**config.mk**
```make
export PLATFORM = asap7
export DESIGN_NAME = gray_fifo_wr_ctrl
export DESIGN_NICKNAME = d
export VERILOG_FILES = /design/src/rtl/gray_fifo_wr_ctrl.sv
export SDC_FILE = /design/constraint.sdc
export NUM_CORES = 1
export LEC_CHECK = 0
export BUFFER_PORTS_ARGS = -buffer_cell BUFx3_ASAP7_75t_R
export CAP_MARGIN = 20
export CORE_UTILIZATION = 40
export CORNER = WC
export CTS_CLUSTER_SIZE = 30
export DETAILED_ROUTE_END_ITERATION = 6
export RECOVER_POWER = 25
export SYNTH_ARGS = -nofsm -noshare
export SYNTH_HDL_FRONTEND = slang
export SYNTH_SLANG_ARGS = --single-unit
```
**constraint.sdc**
```tcl
# times in ps, capacitances in fF
create_clock -name i_clk -period 530 [get_ports i_clk]
set_input_delay 26.5 -clock i_clk [delete_from_list [all_inputs] [get_ports i_clk]]
set_output_delay 26.5 -clock i_clk [all_outputs]
set_load 5 [all_outputs]
```
**src/rtl/gray_fifo_wr_ctrl.sv**
```systemverilog
// Write-side controller for a gray-pointer FIFO: round-robin write arbiter,
// binary/gray write pointers, registered full flag. Option: GRAY_FIFO_LEVEL_EN.
module gray_fifo_wr_ctrl #(
    parameter int ADDR_WIDTH = 4,
    parameter int NUM_REQ    = 2
) (
    input  logic                  i_clk,
    input  logic                  i_rst_n,
    input  logic [NUM_REQ-1:0]    i_req,
    input  logic                  i_halt,
    input  logic [ADDR_WIDTH:0]   i_rd_gray_sync,
    output logic [NUM_REQ-1:0]    o_gnt,
    output logic                  o_wr_en,
    output logic [ADDR_WIDTH-1:0] o_wr_addr,
    output logic [ADDR_WIDTH:0]   o_wr_gray,
    output logic                  o_full,
    output logic [ADDR_WIDTH:0]   o_level
);

    localparam int PW = (NUM_REQ > 1) ? $clog2(NUM_REQ) : 1;

    typedef enum logic [1:0] {
        RUN   = 2'd0,
        STALL = 2'd1,
        HALT  = 2'd2
    } state_t;

    state_t                r_state;
    state_t                w_state_next;
    logic [PW-1:0]         r_rr_ptr;
    logic [PW-1:0]         w_win;
    logic [PW-1:0]         w_rr_next;
    logic                  w_found;
    logic                  w_grant;
    logic [NUM_REQ-1:0]    w_gnt_onehot;
    logic [NUM_REQ-1:0]    r_gnt;
    logic                  r_wr_en;
    logic [ADDR_WIDTH-1:0] r_wr_addr;
    logic [ADDR_WIDTH:0]   r_wr_bin;
    logic [ADDR_WIDTH:0]   r_wr_gray;
    logic                  r_full;
    logic [ADDR_WIDTH:0]   w_bin_next;
    logic [ADDR_WIDTH:0]   w_gray_next;
    logic [ADDR_WIDTH:0]   w_full_cmp;

    // State register
    always_ff @(posedge i_clk) begin
        if (!i_rst_n) r_state <= RUN;
        else          r_state <= w_state_next;
    end

    // Next state: halt outranks full; grants only when heading into RUN
    always_comb begin
        w_state_next = r_state;
        unique case (r_state)
            RUN: begin
                if (i_halt)      w_state_next = HALT;
                else if (r_full) w_state_next = STALL;
            end
            STALL: begin
                if (i_halt)       w_state_next = HALT;
                else if (!r_full) w_state_next = RUN;
            end
            HALT: begin
                if (!i_halt) w_state_next = r_full ? STALL : RUN;
            end
            default: w_state_next = RUN;
        endcase
    end

    // Round-robin scan: first asserted request at or after r_rr_ptr
    always_comb begin
        logic [PW:0] v_sum;
        v_sum   = '0;
        w_found = 1'b0;
        w_win   = '0;
        for (int i = 0; i < NUM_REQ; i++) begin
            v_sum = {1'b0, r_rr_ptr} + (PW+1)'(i);
            if (v_sum >= (PW+1)'(NUM_REQ))
                v_sum = v_sum - (PW+1)'(NUM_REQ);
            if (!w_found && i_req[v_sum[PW-1:0]]) begin
                w_found = 1'b1;
                w_win   = v_sum[PW-1:0];
            end
        end
    end

    assign w_grant      = (w_state_next == RUN) && w_found;
    assign w_rr_next    = (w_win == PW'(NUM_REQ - 1)) ? '0 : w_win + 1'b1;
    assign w_gnt_onehot = {{(NUM_REQ-1){1'b0}}, 1'b1} << w_win;

    assign w_bin_next  = r_wr_bin + {{ADDR_WIDTH{1'b0}}, w_grant};
    assign w_gray_next = w_bin_next ^ (w_bin_next >> 1);
    assign w_full_cmp  = {~i_rd_gray_sync[ADDR_WIDTH:ADDR_WIDTH-1],
                          i_rd_gray_sync[ADDR_WIDTH-2:0]};

    // Grant, write strobe, pointers and full flag
    always_ff @(posedge i_clk) begin
        if (!i_rst_n) begin
            r_gnt     <= '0;
            r_wr_en   <= 1'b0;
            r_wr_addr <= '0;
            r_wr_bin  <= '0;
            r_wr_gray <= '0;
            r_full    <= 1'b0;
            r_rr_ptr  <= '0;
        end else begin
            r_gnt     <= w_grant ? w_gnt_onehot : '0;
            r_wr_en   <= w_grant;
            r_wr_bin  <= w_bin_next;
            r_wr_gray <= w_gray_next;
            r_full    <= (w_gray_next == w_full_cmp);
            if (w_grant) begin
                r_wr_addr <= r_wr_bin[ADDR_WIDTH-1:0];
                r_rr_ptr  <= w_rr_next;
            end
        end
    end

    assign o_gnt     = r_gnt;
    assign o_wr_en   = r_wr_en;
    assign o_wr_addr = r_wr_addr;
    assign o_wr_gray = r_wr_gray;
    assign o_full    = r_full;

`ifdef GRAY_FIFO_LEVEL_EN
    logic [ADDR_WIDTH:0] w_rd_bin;
    logic [ADDR_WIDTH:0] r_level;

    // Gray-to-binary decode of the synchronized read pointer
    always_comb begin
        logic v_acc;
        w_rd_bin           = '0;
        v_acc              = i_rd_gray_sync[ADDR_WIDTH];
        w_rd_bin[ADDR_WIDTH] = v_acc;
        for (int i = ADDR_WIDTH - 1; i >= 0; i--) begin
            v_acc       = v_acc ^ i_rd_gray_sync[i];
            w_rd_bin[i] = v_acc;
        end
    end

    // Occupancy seen from the write side, refreshed every cycle
    always_ff @(posedge i_clk) begin
        if (!i_rst_n) r_level <= '0;
        else          r_level <= w_bin_next - w_rd_bin;
    end

    assign o_level = r_level;
`else
    assign o_level = '0;
`endif

endmodule

```
**asap7_excerpts/config.mk**
```make
# Excerpt of asap7/config.mk
# A value set with ?= is a default, which the design's own settings replace.
export DONT_USE_CELLS          = *x1p*_ASAP7* *xp*_ASAP7*
export DONT_USE_CELLS          += SDF* ICG*
export IO_PLACER_H             ?= M4
export IO_PLACER_V             ?= M5
export PLACE_DENSITY ?= 0.60
export MIN_ROUTING_LAYER       ?= M2
export MIN_CLK_ROUTING_LAYER   ?= M4
export MAX_ROUTING_LAYER       ?= M7
```
**asap7_excerpts/tech.lef**
```lef
# Excerpt of asap7/lef/asap7_tech_1x_201209.lef
LAYER M2
  TYPE ROUTING ;
  DIRECTION HORIZONTAL ;
  WIDTH 0.018 ;
  PITCH 0.045 0.036 ;
END M2
LAYER M3
  TYPE ROUTING ;
  DIRECTION VERTICAL ;
  PITCH 0.036 ;
  WIDTH 0.018 ;
END M3
LAYER M4
  TYPE ROUTING ;
  DIRECTION HORIZONTAL ;
  PITCH 0.048 ;
  WIDTH 0.024 ;
END M4
LAYER M5
  TYPE ROUTING ;
  DIRECTION VERTICAL ;
  PITCH 0.048 ;
  WIDTH 0.024 ;
END M5
LAYER M6
  TYPE ROUTING ;
  DIRECTION HORIZONTAL ;
  PITCH 0.064 ;
  WIDTH 0.032 ;
END M6
LAYER M7
  TYPE ROUTING ;
  DIRECTION VERTICAL ;
  PITCH 0.064 ;
  WIDTH 0.032 ;
  TYPE ROUTING ;
  DIRECTION VERTICAL ;
END M7
# Excerpt of asap7/lef/asap7sc7p5t_28_R_1x_220121a.lef
SITE asap7sc7p5t
  CLASS CORE ;
  SIZE 0.054 BY 0.270 ;
END asap7sc7p5t
```
**asap7_excerpts/setRC.tcl**
```tcl
# Excerpt of asap7/setRC.tcl
# Resistance in kohm and capacitance in fF, per um of wire. Final timing uses extracted values instead.
set_layer_rc -layer M2 -resistance 4.62311E-02 -capacitance 1.84542E-01
set_layer_rc -layer M3 -resistance 3.63251E-02 -capacitance 1.53955E-01
set_layer_rc -layer M4 -resistance 2.03083E-02 -capacitance 1.89434E-01
set_layer_rc -layer M5 -resistance 1.93005E-02 -capacitance 1.71593E-01
set_layer_rc -layer M6 -resistance 1.18619E-02 -capacitance 1.76146E-01
set_layer_rc -layer M7 -resistance 1.25311E-02 -capacitance 1.47030E-01
set_wire_rc -signal -resistance 3.23151E-02 -capacitance 1.73323E-01
set_wire_rc -clock -resistance 5.13971E-02 -capacitance 1.44549E-01
```
**asap7_excerpts/cells.lib**
```liberty
/* Excerpt of the cell library that the flow read, with its values unchanged. Cells: for some kinds
   of gate, the type with the most total area after synthesis (run 1). It also covers part of the
   worst setup path after synthesis (run 1). Delay tables are given for some arcs of that path. The
   other tables are samples, cut to their first index points. Units and nominal conditions, the same
   in each file, are given once. Everything else is left out. */
/* asap7/lib/NLDM/asap7sc7p5t_INVBUF_RVT_SS_nldm_220122.lib.gz */
library (asap7sc7p5t_INVBUF_RVT_SS_nldm_211120) {
  delay_model : table_lookup;
  capacitive_load_unit (1,ff);
  leakage_power_unit : "1pW";
  time_unit : "1ps";
  voltage_unit : "1V";
  input_threshold_pct_fall : 50;
  input_threshold_pct_rise : 50;
  nom_temperature : 100;
  nom_voltage : 0.63;
  output_threshold_pct_fall : 50;
  output_threshold_pct_rise : 50;
  slew_lower_threshold_pct_fall : 10;
  slew_lower_threshold_pct_rise : 10;
  slew_upper_threshold_pct_fall : 90;
  slew_upper_threshold_pct_rise : 90;
  operating_conditions (PVT_0P63V_100C) {
    process : 1;
    temperature : 100;
    voltage : 0.63;
  }
  cell (BUFx2_ASAP7_75t_R) {
    area : 0.0729;
    leakage_power () {
      value : 1885.9;
    }
    pin (Y) {
      direction : output;
      function : "A";
    }
    pin (A) {
      direction : input;
      capacitance : 0.5065;
      rise_capacitance : 0.5065;
      fall_capacitance : 0.506375;
    }
  }
  cell (INVx1_ASAP7_75t_R) {
    area : 0.04374;
    leakage_power () {
      value : 707.158;
    }
    pin (Y) {
      direction : output;
      function : "!A";
    }
    pin (A) {
      direction : input;
      capacitance : 0.578766;
      rise_capacitance : 0.578766;
      fall_capacitance : 0.578112;
    }
  }
}
/* asap7/lib/NLDM/asap7sc7p5t_OA_RVT_SS_nldm_211120.lib.gz */
library (asap7sc7p5t_OA_RVT_SS_nldm_211120) {
  lu_table_template (delay_template_7x7_x1) {
    variable_1 : input_net_transition;
    variable_2 : total_output_net_capacitance;
  }
  cell (OA211x2_ASAP7_75t_R) {
    area : 0.11664;
    leakage_power () {
      value : 2244.72;
    }
    pin (Y) {
      direction : output;
      function : "(A1 * B * C) + (A2 * B * C)";
    }
    pin (A1) {
      direction : input;
      capacitance : 0.452518;
      rise_capacitance : 0.450054;
      fall_capacitance : 0.452518;
    }
    pin (A2) {
      direction : input;
      capacitance : 0.481403;
      rise_capacitance : 0.481403;
      fall_capacitance : 0.480953;
    }
    pin (B) {
      direction : input;
      capacitance : 0.364942;
      rise_capacitance : 0.364942;
      fall_capacitance : 0.359935;
    }
    pin (C) {
      direction : input;
      capacitance : 0.375156;
      rise_capacitance : 0.375156;
      fall_capacitance : 0.368269;
    }
  }
  cell (OA21x2_ASAP7_75t_R) {
    area : 0.10206;
    pin (Y) {
      direction : output;
      function : "(A1 * B) + (A2 * B)";
      timing () {
        related_pin : "A1";
        timing_sense : positive_unate;
        timing_type : combinational;
        cell_rise (delay_template_7x7_x1) {
          index_1 ("5, 10, 20, 40, 80, 160, 320");
          index_2 ("1.44, 2.88, 5.76, 11.52, 23.04, 46.08, 92.16");
          values ( \
            "30.1973, 35.9995, 46.1266, 65.0827, 102.224, 176.124, 323.655", \
            "31.7284, 37.5386, 47.669, 66.6202, 103.766, 177.669, 325.215", \
            "35.1807, 40.9632, 51.1013, 70.0567, 107.191, 181.087, 328.617", \
            "41.7221, 47.4843, 57.5448, 76.5011, 113.65, 187.568, 335.124", \
            "52.1148, 57.9889, 68.2096, 87.2238, 124.394, 198.317, 345.894", \
            "66.5878, 72.7347, 82.9906, 102.009, 139.286, 213.206, 360.793", \
            "86.1749, 92.9303, 103.567, 122.737, 159.909, 234.004, 381.746" \
          );
        }
      }
    }
    pin (A1) {
      direction : input;
      capacitance : 0.513005;
      rise_capacitance : 0.508331;
      fall_capacitance : 0.513005;
    }
    pin (A2) {
      direction : input;
      capacitance : 0.542924;
      rise_capacitance : 0.542924;
      fall_capacitance : 0.542145;
    }
    pin (B) {
      direction : input;
      capacitance : 0.531608;
      rise_capacitance : 0.531608;
      fall_capacitance : 0.525547;
    }
  }
}
/* asap7/lib/NLDM/asap7sc7p5t_SEQ_RVT_SS_nldm_220123.lib */
library (asap7sc7p5t_SEQ_RVT_SS_nldm_220123) {
  power_lut_template (passive_power_template_7x1) {
    variable_1 : input_transition_time;
  }
  cell (DFFHQNx1_ASAP7_75t_R) {
    area : 0.2916;
    leakage_power () {
      value : 3148.24;
    }
    pin (QN) {
      direction : output;
      function : "IQN";
    }
    pin (CLK) {
      direction : input;
      capacitance : 0.446638;
      rise_capacitance : 0.446567;
      fall_capacitance : 0.446638;
      internal_power () {
        when : "(!D * !QN)";
        fall_power (passive_power_template_7x1) {
          index_1 ("5, 10");
          values ( \
            "0.451302, 0.449199" \
          );
        }
      }
    }
    pin (D) {
      direction : input;
      capacitance : 0.524726;
      rise_capacitance : 0.524726;
      fall_capacitance : 0.518657;
    }
    ff (IQN,IQNN) {
      clocked_on : "CLK";
      next_state : "!D";
    }
  }
}
/* asap7/lib/NLDM/asap7sc7p5t_SIMPLE_RVT_SS_nldm_211120.lib.gz */
library (asap7sc7p5t_SIMPLE_RVT_SS_nldm_211120) {
  lu_table_template (delay_template_7x7_x1) {
    variable_1 : input_net_transition;
    variable_2 : total_output_net_capacitance;
  }
  power_lut_template (power_template_7x7_x1) {
    variable_1 : input_transition_time;
    variable_2 : total_output_net_capacitance;
  }
  cell (AND5x2_ASAP7_75t_R) {
    area : 0.2916;
    pin (Y) {
      direction : output;
      function : "(A * B * C * D * E)";
      timing () {
        related_pin : "C";
        timing_sense : positive_unate;
        timing_type : combinational;
        cell_rise (delay_template_7x7_x1) {
          index_1 ("5, 10, 20, 40, 80, 160, 320");
          index_2 ("5.76, 11.52, 23.04, 46.08, 92.16, 184.32, 368.64");
          values ( \
            "70.9554, 91.6468, 129.632, 203.747, 351.38, 646.402, 1236.32", \
            "72.3468, 93.0266, 131.027, 205.138, 352.777, 647.787, 1237.71", \
            "74.7982, 95.4919, 133.48, 207.583, 355.227, 650.216, 1240.16", \
            "79.0701, 99.7352, 137.756, 211.866, 359.515, 654.555, 1244.45", \
            "86.6662, 107.408, 145.431, 219.548, 367.184, 662.217, 1252.13", \
            "98.04, 119.258, 157.772, 232.202, 379.734, 674.775, 1264.7", \
            "113.651, 135.331, 174.222, 248.987, 397.139, 692.167, 1282.02" \
          );
        }
      }
    }
    pin (A) {
      direction : input;
      capacitance : 0.930814;
      rise_capacitance : 0.92823;
      fall_capacitance : 0.930814;
    }
    pin (B) {
      direction : input;
      capacitance : 0.885103;
      rise_capacitance : 0.885103;
      fall_capacitance : 0.854227;
    }
    pin (C) {
      direction : input;
      capacitance : 0.912315;
      rise_capacitance : 0.912315;
      fall_capacitance : 0.880803;
    }
    pin (D) {
      direction : input;
      capacitance : 0.881985;
      rise_capacitance : 0.881985;
      fall_capacitance : 0.84316;
    }
    pin (E) {
      direction : input;
      capacitance : 0.86807;
      rise_capacitance : 0.86807;
      fall_capacitance : 0.830195;
    }
  }
  cell (XNOR2x2_ASAP7_75t_R) {
    area : 0.16038;
    leakage_power () {
      value : 3279.96;
    }
    pin (Y) {
      direction : output;
      function : "(A * B) + (!A * !B)";
      internal_power () {
        related_pin : "B";
        when : "!A";
        rise_power (power_template_7x7_x1) {
          index_1 ("5, 10, 20");
          index_2 ("1.44, 2.88");
          values ( \
            "0.379542, 0.384957", \
            "0.376069, 0.38137", \
            "0.372643, 0.377975" \
          );
        }
      }
    }
    pin (A) {
      direction : input;
      capacitance : 0.902191;
      rise_capacitance : 0.901377;
      fall_capacitance : 0.902191;
    }
    pin (B) {
      direction : input;
      capacitance : 0.858791;
      rise_capacitance : 0.858791;
      fall_capacitance : 0.773648;
    }
  }
}
```
# ---- Use of the excerpt's cells after synthesis (run 1)
# lib_cell count total_area_um2
set synth_cell_usage {}
lappend synth_cell_usage {DFFHQNx1 20 5.832}
lappend synth_cell_usage {XNOR2x2 8 1.283}
lappend synth_cell_usage {BUFx2 13 0.948}
lappend synth_cell_usage {INVx1 17 0.744}
lappend synth_cell_usage {OA211x2 6 0.700}
lappend synth_cell_usage {OA21x2 3 0.306}
lappend synth_cell_usage {AND5x2 1 0.292}
lappend synth_cell_usage {{other types (14)} 44 4.301}
lappend synth_cell_usage {{all cells} 112 14.405}

# ---- Worst setup path after synthesis (run 1), arc by arc
# Ideal clock, no wire load.
dict set report synth_launch {
  path_type {reg-to-reg}
  launch_clk_at_ps 0.0
}
# lib_cell arc edge_in_out in_slew_ps load_fF arc_delay_ps t_out_ps
set synth_arcs {}
lappend synth_arcs {DFFHQNx1 {CLK to QN} {rise to fall} 0.0 2.58 85.8 85.8}
lappend synth_arcs {INVx3 {A to Y} {fall to rise} 51.9 5.46 32.2 118.0}
lappend synth_arcs {OA22x2 {B1 to Y} {rise to rise} 38.9 1.12 39.8 157.8}
lappend synth_arcs {BUFx6f {A to Y} {rise to rise} 17.3 4.88 27.7 185.5}
lappend synth_arcs {OA21x2 {A1 to Y} {rise to rise} 17.9 0.86 32.1 217.6}
lappend synth_arcs {XNOR2x2 {B to Y} {rise to fall} 16.2 1.85 56.4 274.0}
lappend synth_arcs {XOR2x2 {B to Y} {fall to rise} 21.6 0.91 51.6 325.7}
lappend synth_arcs {AND5x2 {C to Y} {rise to rise} 16.5 0.52 55.1 380.8}
dict set report synth_path_end {
  arrival_ps 380.8
  t_required_ps 500.1
  path_slack_ps 119.3
}

==> results of run 1 <==
==> cell type report <==
type / instances / area [um2] / share of cell area
Clock buffer: 3 / 0.219 / 0.0130
Inverter: 18 / 0.816 / 0.0485
Multi-Input combinational cell: 59 / 6.62 / 0.393
Sequential cell: 20 / 5.83 / 0.346
Tap cell: 42 / 1.22 / 0.0727
Tie cell: 5 / 0.219 / 0.0130
Timing Repair Buffer: 23 / 1.91 / 0.113
==> kinds of logic after synthesis <==
logic type	after synthesis
AOI/OAI and AO/OA	11
xor gates and xnor gates	13
buffers and inverters	32
DFF	20
other	1
and+or+nand+nor	35
==> flip-flops by register name (all words and copies together), names as in the netlist <==
| register | count |
|---|---|
| o_gnt | 2 |
| o_wr_gray | 4 |
| r_wr_bin | 5 |
| r_rr_ptr | 1 |
| o_full | 1 |
| o_wr_addr | 4 |
| r_state | 2 |
| o_wr_en | 1 |
==> what timing repair did <==
item / in CTS / in global routing
hold endpoints to repair: 3 / 0
gates resized for setup: 0 / 0
hold buffers: 1 / 0
==> worst register-to-register path, stage by stage, from the launching register on <==
cell and delay [ps]:
DFFHQNx1_ASAP7_75t_R 103, INVx3_ASAP7_75t_R 17, OA22x2_ASAP7_75t_R 52, OA21x2_ASAP7_75t_R 43, XNOR2x2_ASAP7_75t_R 57, XOR2x2_ASAP7_75t_R 53, AND5x2_ASAP7_75t_R 56
==> where the power goes <==
part | total, mW | internal [mW] | switching (mW)
Combinational | 0.0150 | 0.00719 | 0.00765
Sequential | 0.0379 | 0.0370 | 0.000888
Clock | 0.0142 | 0.00459 | 0.00965
Total | 0.0671 | 0.0487 | 0.0182
==> metal layers <==
metal	vias up	share of wire	global-route usage
M4	23	0.054	0.0157
M5	0	0.069	0.0244
M2	400	0.40	0.0866
M1	359	-	-
M3	41	0.48	0.0824
M7	-	0	0
M6	0	0	0
==> stage by stage <==
stage	instance area (um2)	hold WS, ps
after global routing	16.8	0.929
after floorplan	14.6	38.0
after detailed placement	16.6	80.4
final	16.8	5.79
after global placement	16.6	81.3
after CTS	16.9	4.49
==> placed cells by master, fill, tap and decap left out <==
| master | instances |
|---|---|
| AND5x2_ASAP7_75t_R | 1 |
| INVx1_ASAP7_75t_R | 17 |
| TIELOx1_ASAP7_75t_R | 5 |
| NAND2x1_ASAP7_75t_R | 6 |
| XNOR2x1_ASAP7_75t_R | 1 |
| BUFx2_ASAP7_75t_R | 10 |
| XNOR2x2_ASAP7_75t_R | 8 |
| OA22x2_ASAP7_75t_R | 1 |
| INVx3_ASAP7_75t_R | 1 |
| BUFx3_ASAP7_75t_R | 16 |
| XOR2x2_ASAP7_75t_R | 4 |
| AND3x1_ASAP7_75t_R | 5 |
| OR4x1_ASAP7_75t_R | 1 |
| AND2x2_ASAP7_75t_R | 7 |
| OR3x1_ASAP7_75t_R | 3 |
| OR2x2_ASAP7_75t_R | 5 |
| AO21x1_ASAP7_75t_R | 1 |
| OA21x2_ASAP7_75t_R | 3 |
| OA211x2_ASAP7_75t_R | 6 |
| NOR2x1_ASAP7_75t_R | 7 |
| DFFHQNx1_ASAP7_75t_R | 20 |
==> worst paths after layout <==
kind	slack, ps	depth (start not counted)	endpoint	start
worst min register to register	104	2	o_wr_addr[0]	o_wr_addr[0]
worst min-delay path	6	2	r_state[1]	i_halt
worst max register to register	134	6	o_full	o_full
worst max-delay path	134	6	o_full	o_full
==> results.toml, run 1 <==
[status]
status = "complete, no violations"

[setup_path]
cpLargestDelayFamily = "XOR/XNOR gates"
endpoint_type_of_the_worst_setup_path = "flip-flop"
critical_path_required_ps = 582
critical_path_peak_fanout = 9
crit_path_top_delay_cell = "DFFHQNx1_ASAP7_75t_R"
worst-path-buf-inv = 1
worstPathArrival_ps = 448
cp_cell_sequence = "INVx3, OA22x2, OA21x2, XNOR2x2, XOR2x2, AND5x2"
cp-start-kind = "flip-flop"
timing_worst_setup_path_type = "flip-flop to flip-flop"
cp_slowest_stage_delay_ps = 103

[synth]
primary_flip_flop_cell_chosen_by_synthesis_mapping = "DFFHQNx1_ASAP7_75t_R"
post-synth-top-count-cell = "DFFHQNx1_ASAP7_75t_R"
synth_area_leader_cell = "DFFHQNx1_ASAP7_75t_R"
synth_top_cells_by_area = "DFFHQNx1_ASAP7_75t_R 40%, XNOR2x2_ASAP7_75t_R 8.9%, BUFx2_ASAP7_75t_R 6.6%, INVx1_ASAP7_75t_R 5.2%, OA211x2_ASAP7_75t_R 4.9%"
async_reset_ff_frac = 0
synth_comb_area_leader = "simple AND/OR/NAND/NOR gates"
yosys.area_share.simple = 0.228
synthesis.instances = 112
syn_avg_cell_area_um2 = 0.129
ys_ff_latch = 20
synthDominantCellAreaShare = 0.405
adder_cell_fraction_of_synth_area = 0
synth_compound_area_frac = 0.0860
synth.cells.most_frequent = "20 x DFFHQNx1_ASAP7_75t_R, 17 x INVx1_ASAP7_75t_R, 13 x BUFx2_ASAP7_75t_R"
synth.yosys.seq_area_share = 0.405
yosys.cell_types.count = 21
post_synth_instance_area_um2 = 14.4
synth_warnings = 1
synthXorXnorAreaFrac = 0.146

[place]
post_detailed_placement_half_perimeter_wirelength_um = 167
globalplace.congestion = 0.461
preCtsSetupSlack_ps = 135
io_buffers = 22
dp_cells = 166

[floorplanning]
boundaryPins = 28
design.core.area_um2 = 33.7
placement_rows = 21
initial_standard_cell_utilization_of_the_core = 0.428
fp.dieArea_um2 = 64.0
dieHeight_um = 8.00
floorplan.die.width_um = 8.00

[sta]
finalClockSkew_ps = 7.12
setup_repair_after_global_routing_missed_its_margin = "no"
post-route-min-period_ps = 396
finalHoldViolations = 0
fmax_mhz = 2530
fin_tns_setup_ps = 0
timing.final.max_slew_violations = 0
portion_of_the_clock_cycle_consumed_by_the_worst_path_in_the_final_layout = 0.747
report.final.setup_viol = 0
slew-limit-headroom = 0.684
layout_setup_ws_ps = 134
max_slew.worst_pin.slew_ps = 101

[route]
remaining_antenna_violation_count = 0
wl_m4_um = 11
wirelength_m2_um = 80
routed_via_density = 4.84
avgRoutedWirePerCell_um = 1.19
finalWirelength_um = 202
initialDrtViolationCount = 4
drc_errors = 0
dr_total_vias = 823
detail_route.first_pass.iterations = 2
detail_route_m3_wl_um = 96

[global_route]
grt_first_pass_wirelength_um = 349
gr-total-overflow = 0
grt_start_max_net_pins = 19
via_count_of_the_first_global_routing_pass = 848
all_layer_gr_usage = 0.0424

[cts]
cts.path.max_buffers = 2
clk_pin_slew_worst_setup_hold_paths_ps = 50
clockRootBuffer = "BUFx2_ASAP7_75t_R"
cts.sinks = 20
htreeDepth = 1
numCtsBuffers = 3
cts_tree = "built"
clk_latency_ps = 67
post-cts-setup-buffer-count = 0

[finish]
drive_gt1_frac = 0.484
fin_cells = 170
final_net_count = 140
layout.filler_cells = 197
final_util = 0.500
syn2layout_area_growth_pct = 16.9
antennaDiodeCount = 0

[worst_hold_path]
min-delay-path-class = "input pin to flip-flop"

[power]
design_power_total_uw = 67.1
power_density_nw_per_um2 = 3990
static-leakage-power_nw = 206
worst_ir_drop_vdd_mv = 1.01

[flow_run]
maxCapViolations = 0
Note: power is estimated with default switching activity, not from simulation.
==> run 2: changes to the inputs <==
Settings changed: ABC_AREA from default to 1.
Clock period 530 ps to 410 ps, I/O delays scaled along.
==> results.toml, run 2 <==
[finish]
final_net_count = 181
layout_commonest_cell = "INVx1_ASAP7_75t_R"
final_cell_mix = "26 x INVx1_ASAP7_75t_R, 20 x DFFHQNx1_ASAP7_75t_R, 18 x BUFx2_ASAP7_75t_R, 16 x BUFx3_ASAP7_75t_R, 12 x NOR2x1_ASAP7_75t_R"
antennaDiodeCount = 0
largest_register_ff_count = 5
regMostFlops = "r_wr_bin"
drive_gt1_frac = 0.347
fin_area_um2 = 20.4
syn2layout_area_growth_pct = 19.0

[synth]
yosys.area_share.simple = 0.278
ys_ff_latch = 20
primary_flip_flop_cell_chosen_by_synthesis_mapping = "DFFHQNx1_ASAP7_75t_R"
synthXorXnorAreaFrac = 0.00934
post-synth-top-count-cell = "INVx1_ASAP7_75t_R"
syn_avg_cell_area_um2 = 0.120
synth_compound_area_frac = 0.223
yosys.cell_types.count = 26
synth_area_leader_cell = "DFFHQNx1_ASAP7_75t_R"
synthDominantCellAreaShare = 0.340
synth_comb_area_leader = "simple AND/OR/NAND/NOR gates"
async_reset_ff_frac = 0
synth.cells.most_frequent = "26 x INVx1_ASAP7_75t_R, 20 x DFFHQNx1_ASAP7_75t_R, 12 x NOR2x1_ASAP7_75t_R"
synthesis.instances = 143
synth_top_cells_by_area = "DFFHQNx1_ASAP7_75t_R 34%, AOI21x1_ASAP7_75t_R 7.5%, INVx1_ASAP7_75t_R 6.6%, NOR2x1_ASAP7_75t_R 6.1%, OAI21x1_ASAP7_75t_R 6.1%"
synth.yosys.seq_area_share = 0.340
synth_warnings = 1
post_synth_instance_area_um2 = 17.2
adder_cell_fraction_of_synth_area = 0

[setup_path]
crit_path_top_delay_cell = "DFFHQNx1_ASAP7_75t_R"
critical_path_required_ps = 461
r2r_slack_ps = 25
worst_setup_path_endpoint = "o_full"
cp_slowest_stage_delay_ps = 106
worstPathArrival_ps = 436
critical_path.reg2reg.startpoint = "r_state[1]"
timing_worst_setup_path_type = "flip-flop to flip-flop"
rr_worst_depth = 9
critical_path_peak_fanout = 4
cp_cell_sequence = "OAI22x1, AOI21x1, XOR2x2, INVx2, NAND2x1, NAND2x1, NOR2x1, NAND2x1, NOR2x2"
crit-reg2reg-capture = "o_full"
timing.critical_path.from = "r_state[1]"
endpoint_type_of_the_worst_setup_path = "flip-flop"
critical-path-top-cell-by-count = "NAND2x1_ASAP7_75t_R"
cp-start-kind = "flip-flop"

[floorplanning]
boundaryPins = 28
floorplan.die.width_um = 8.55
design.core.area_um2 = 40.2
fp.dieArea_um2 = 73.1
initial_standard_cell_utilization_of_the_core = 0.427
placement_rows = 23
dieHeight_um = 8.55

[power]
static-leakage-power_nw = 240
comb_power_share = 0.233
worst_ir_drop_vdd_mv = 1.36
power_density_nw_per_um2 = 4640
share_clk_of_total_power = 0.253
internal_power_uw = 65.7
p_switching_uw = 28.9
p_sw_frac = 0.305
share_seq_of_total_power = 0.514

[route]
drc_errors = 0
finalWirelength_um = 287
remaining_antenna_violation_count = 0
dr_total_vias = 1134
initialDrtViolationCount = 24
detail_route.first_pass.iterations = 2
avgRoutedWirePerCell_um = 1.33
routed_via_density = 5.25

[sta]
report.final.setup_viol = 0
max_slew.worst_pin.slew_ps = 104
fmax_mhz = 2590
fin_tns_setup_ps = 0
setup_repair_after_global_routing_missed_its_margin = "no"
portion_of_the_clock_cycle_consumed_by_the_worst_path_in_the_final_layout = 0.940
timing.hold.ws_ps = 4.63
finalClockSkew_ps = 5.95
timing.final.max_slew_violations = 0
post-route-min-period_ps = 385
slew-limit-headroom = 0.674
finalHoldViolations = 0

[global_route]
via_count_of_the_first_global_routing_pass = 1147
all_layer_gr_usage = 0.0533
gr-total-overflow = 0
grt_first_pass_wirelength_um = 511
grt_start_max_net_pins = 17

[place]
post_detailed_placement_half_perimeter_wirelength_um = 233
detailed_place.area_um2 = 19.8
io_buffers = 22
globalplace.congestion = 0.463

[cts]
clk_latency_ps = 70
numCtsBuffers = 3
cts.sinks = 20
cts.path.max_buffers = 2
clockRootBuffer = "BUFx2_ASAP7_75t_R"
post_cts.resized_instances = 0
clk_pin_slew_worst_setup_hold_paths_ps = 57
htreeDepth = 1
cts_tree = "built"

[worst_hold_path]
hold_depth = 5
min-delay-path-class = "input pin to flip-flop"
min_from = "i_rd_gray_sync[3]"

[flow_run]
maxCapViolations = 0

[status]
status = "complete, no violations"
[run 2: cell types whose count changed in the layout (fill, tap and decap cells not counted), sizes merged, moves of 5 or more]
cell	delta
OR2	-5
NOR2	+6
AOI21	+11
NAND2	+6
OAI21	+9
INV	+13
XNOR2	-9
OA211	-5
BUF	+9
NAND3	+5
[run 2: area by class of cell]
type / instances / area (um2)
fillers: 228 / 19.8
multi-input cells: 79 / 8.78
flip-flops and latches: 20 / 5.83
repair buffers: 31 / 2.49
inverters: 31 / 1.44
well taps: 46 / 1.34
clock buffers: 4 / 0.335
tie cells: 5 / 0.219
[run 2: power by group through the flow]
stage                     Clock [mW]  Sequential (mW)  Combinational [mW]
final                         0.0240           0.0487              0.0221
after global routing          0.0259           0.0489              0.0232
after CTS                     0.0244           0.0487              0.0225
after detailed placement           0           0.0507              0.0218
after global placement             0           0.0506              0.0217
after floorplan                    0           0.0506              0.0174
[run 2: cells by family (layout without fill, tap and decap cells)]
family                 count (synthesis)  in the layout
flip-flops                            20             20
XOR/XNOR                               1              1
AND/OR/NAND/NOR                       44             44
buffers and inverters                 43             66
other                                  1              5
AO/OA/AOI/OAI                         34             34
[run 2: per-layer routing]
| metal | vias to the layer above | global-route usage | wire [um] |
|---|---|---|---|
| M2 | 588 | 0.111 | 119 |
| M1 | 483 | - | - |
| M3 | 43 | 0.105 | 138 |
| M6 | 0 | 0 | 0 |
| M7 | - | 0 | 0 |
| M4 | 20 | 0.0181 | 13 |
| M5 | 0 | 0.0258 | 16 |
[run 2: timing repair]
item / in CTS / in global routing
setup endpoints to repair: 0 / 0
hold buffers: 5 / 0
setup buffers: 0 / 0
endpoints found under the hold margin: 14 / 0
[run 2: through the flow]
stage / cells / util / setup slack, ps / power [mW]
floorplan: 147 / - / 40.8 / 0.0680
global placement: 207 / 0.493 / 28.7 / 0.0724
detailed placement: 207 / 0.493 / 29.9 / 0.0725
CTS: 216 / 0.510 / 22.6 / 0.0956
global route: 216 / 0.508 / 4.50 / 0.0980
finish: 216 / 0.508 / 24.6 / 0.0948
[run 2: worst min path at each step]
stage | endpoint
after floorplan | o_wr_en
after global placement | r_state[1]
after detailed placement | r_state[1]
after CTS | o_full
after global routing | o_full
final | o_full
[run 2: critical path, delay by kind of cell, from the launching register on]
kind / cells / cell delay, ps
AO/OA/AOI/OAI: 2 / 88
XOR/XNOR: 1 / 63
buffers and inverters: 1 / 13
flip-flops: 1 / 106
AND/OR/NAND/NOR: 5 / 95
==> run 3: changes to the inputs <==
Settings changed: CELL_PAD_IN_SITES_DETAIL_PLACEMENT from default to 1, CELL_PAD_IN_SITES_GLOBAL_PLACEMENT from default to 1, PLACE_DENSITY_LB_ADDON from default to 0.1.
==> results.toml, run 3 (same netlist as run 2, synthesis figures left out) <==
[route]
dr_total_vias = 1156
initialDrtViolationCount = 9
drc_errors = 0
finalWirelength_um = 298
routed_via_density = 5.35
remaining_antenna_violation_count = 0
detail_route.first_pass.iterations = 2
avgRoutedWirePerCell_um = 1.38

[floorplanning]
placement_rows = 23
floorplan.die.width_um = 8.55
fp.dieArea_um2 = 73.1
design.core.area_um2 = 40.2
boundaryPins = 28
initial_standard_cell_utilization_of_the_core = 0.427
dieHeight_um = 8.55

[sta]
fin_tns_setup_ps = 0
timing.final.max_slew_violations = 0
finalHoldViolations = 0
setup_repair_after_global_routing_missed_its_margin = "no"
post-route-min-period_ps = 391
portion_of_the_clock_cycle_consumed_by_the_worst_path_in_the_final_layout = 0.953
fmax_mhz = 2560
finalClockSkew_ps = 6.59
timing.hold.ws_ps = 1.89
max_slew.worst_pin.slew_ps = 99.7
report.final.setup_viol = 0
slew-limit-headroom = 0.688

[global_route]
all_layer_gr_usage = 0.0525
grt.m4_usage = 0.0230
grt_util_m3 = 0.104
via_count_of_the_first_global_routing_pass = 1181
grt_busiest_layer = "M2"
grt_first_pass_wirelength_um = 507
gr_util_m2 = 0.108
grt_start_max_net_pins = 17
gr-total-overflow = 0

[power]
comb_power_share = 0.236
share_clk_of_total_power = 0.247
static-leakage-power_nw = 240
worst_ir_drop_vdd_mv = 1.50
internal_power_uw = 65.7
share_seq_of_total_power = 0.517
power_density_nw_per_um2 = 4610
p_switching_uw = 28.2
p_sw_frac = 0.300

[setup_path]
crit_path_top_delay_cell = "DFFHQNx1_ASAP7_75t_R"
cp_slowest_stage_delay_ps = 107
worstPathArrival_ps = 439
cp_cell_sequence = "OAI22x1, AOI21x1, XOR2x2, INVx2, NAND2x1, NAND2x1, NOR2x1, NAND2x1, NOR2x2"
cp-start-kind = "flip-flop"
timing_worst_setup_path_type = "flip-flop to flip-flop"
critical_path_required_ps = 459
critical_path_peak_fanout = 4
endpoint_type_of_the_worst_setup_path = "flip-flop"
critical-path-top-cell-by-count = "NAND2x1_ASAP7_75t_R"
r2r_slack_ps = 19

[finish]
regMostFlops = "r_wr_bin"
drive_gt1_frac = 0.347
final_cell_mix = "26 x INVx1_ASAP7_75t_R, 20 x DFFHQNx1_ASAP7_75t_R, 18 x BUFx2_ASAP7_75t_R, 16 x BUFx3_ASAP7_75t_R, 12 x NOR2x1_ASAP7_75t_R"
final_net_count = 181
antennaDiodeCount = 0
syn2layout_area_growth_pct = 19.0
layout_commonest_cell = "INVx1_ASAP7_75t_R"
largest_register_ff_count = 5

[cts]
post-cts-setup-buffer-count = 0
post_cts.resized_instances = 0
cts_tree = "built"
clk_latency_ps = 69
cts.sinks = 20
htreeDepth = 1
clk_pin_slew_worst_setup_hold_paths_ps = 55
cts.path.max_buffers = 2
numCtsBuffers = 3
clockRootBuffer = "BUFx2_ASAP7_75t_R"

[place]
io_buffers = 22
globalplace.congestion = 0.475
post_detailed_placement_half_perimeter_wirelength_um = 245

[worst_hold_path]
min-delay-path-class = "input pin to flip-flop"

[flow_run]
maxCapViolations = 0

[status]
status = "complete, no violations"
-- run 3: cell counts in the layout (fill, tap and decap cells not counted) --
Identical to the previous run, type by type.
-- run 3: what timing repair did --
| action | 4_1_cts | 5_1_grt |
|---|---|---|
| hold buffers | 5 | 0 |
| endpoints found under the setup margin | 0 | 0 |
| hold endpoints to repair | 14 | 0 |
-- run 3: power by group through the flow --
stage | sequential (mW) | combinational, mW | clock (mW)
3_5_place_dp | 0.0507 | 0.0219 | 0
6_report | 0.0487 | 0.0222 | 0.0232
4_1_cts | 0.0487 | 0.0226 | 0.0238
5_1_grt | 0.0489 | 0.0233 | 0.0250
2_1_floorplan | 0.0506 | 0.0174 | 0
3_3_place_gp | 0.0506 | 0.0218 | 0
-- run 3: final timing paths --
| check | startpoint | end | cells past startpoint |
|---|---|---|---|
| hold / removal | i_halt | r_state[1] | 4 |
| setup reg to reg | r_state[0] | o_full | 9 |
| hold reg to reg | r_state[0] | r_state[1] | 2 |
| setup / recovery | r_state[0] | o_full | 9 |
-- run 3: stage by stage --
stage	utilization	area [um2]	instances	worst slack, ps	power (mW)
2_1_floorplan	-	17.4	147	40.8	0.0680
3_3_place_gp	0.493	19.8	207	25.6	0.0724
3_5_place_dp	0.493	19.8	207	27.8	0.0726
4_1_cts	0.510	20.5	216	18.7	0.0952
5_1_grt	0.508	20.4	216	4.24	0.0973
6_report	0.508	20.4	216	19.4	0.0942
-- run 3: area by class of cell --
type	count	area, um2
timing repair buffer	31	2.49
sequential	20	5.83
tap	46	1.34
inverter	31	1.44
multi-input combinational	79	8.78
fill	297	19.8
tie	5	0.219
clock buffer	4	0.335
-- run 3: critical path, delay by kind of cell (launching register included) --
family | cells | cell delay [ps]
compound gates | 2 | 91
xor+xnor | 1 | 63
buf+inv | 1 | 13
flops | 1 | 107
simple gates | 5 | 94
-- run 3: metal layers --
| layer | wire (um) | up-vias |
|---|---|---|
| M1 | - | 483 |
| M7 | 0 | - |
| M2 | 121 | 615 |
| M5 | 15 | 0 |
| M4 | 20 | 16 |
| M3 | 140 | 42 |
| M6 | 0 | 0 |
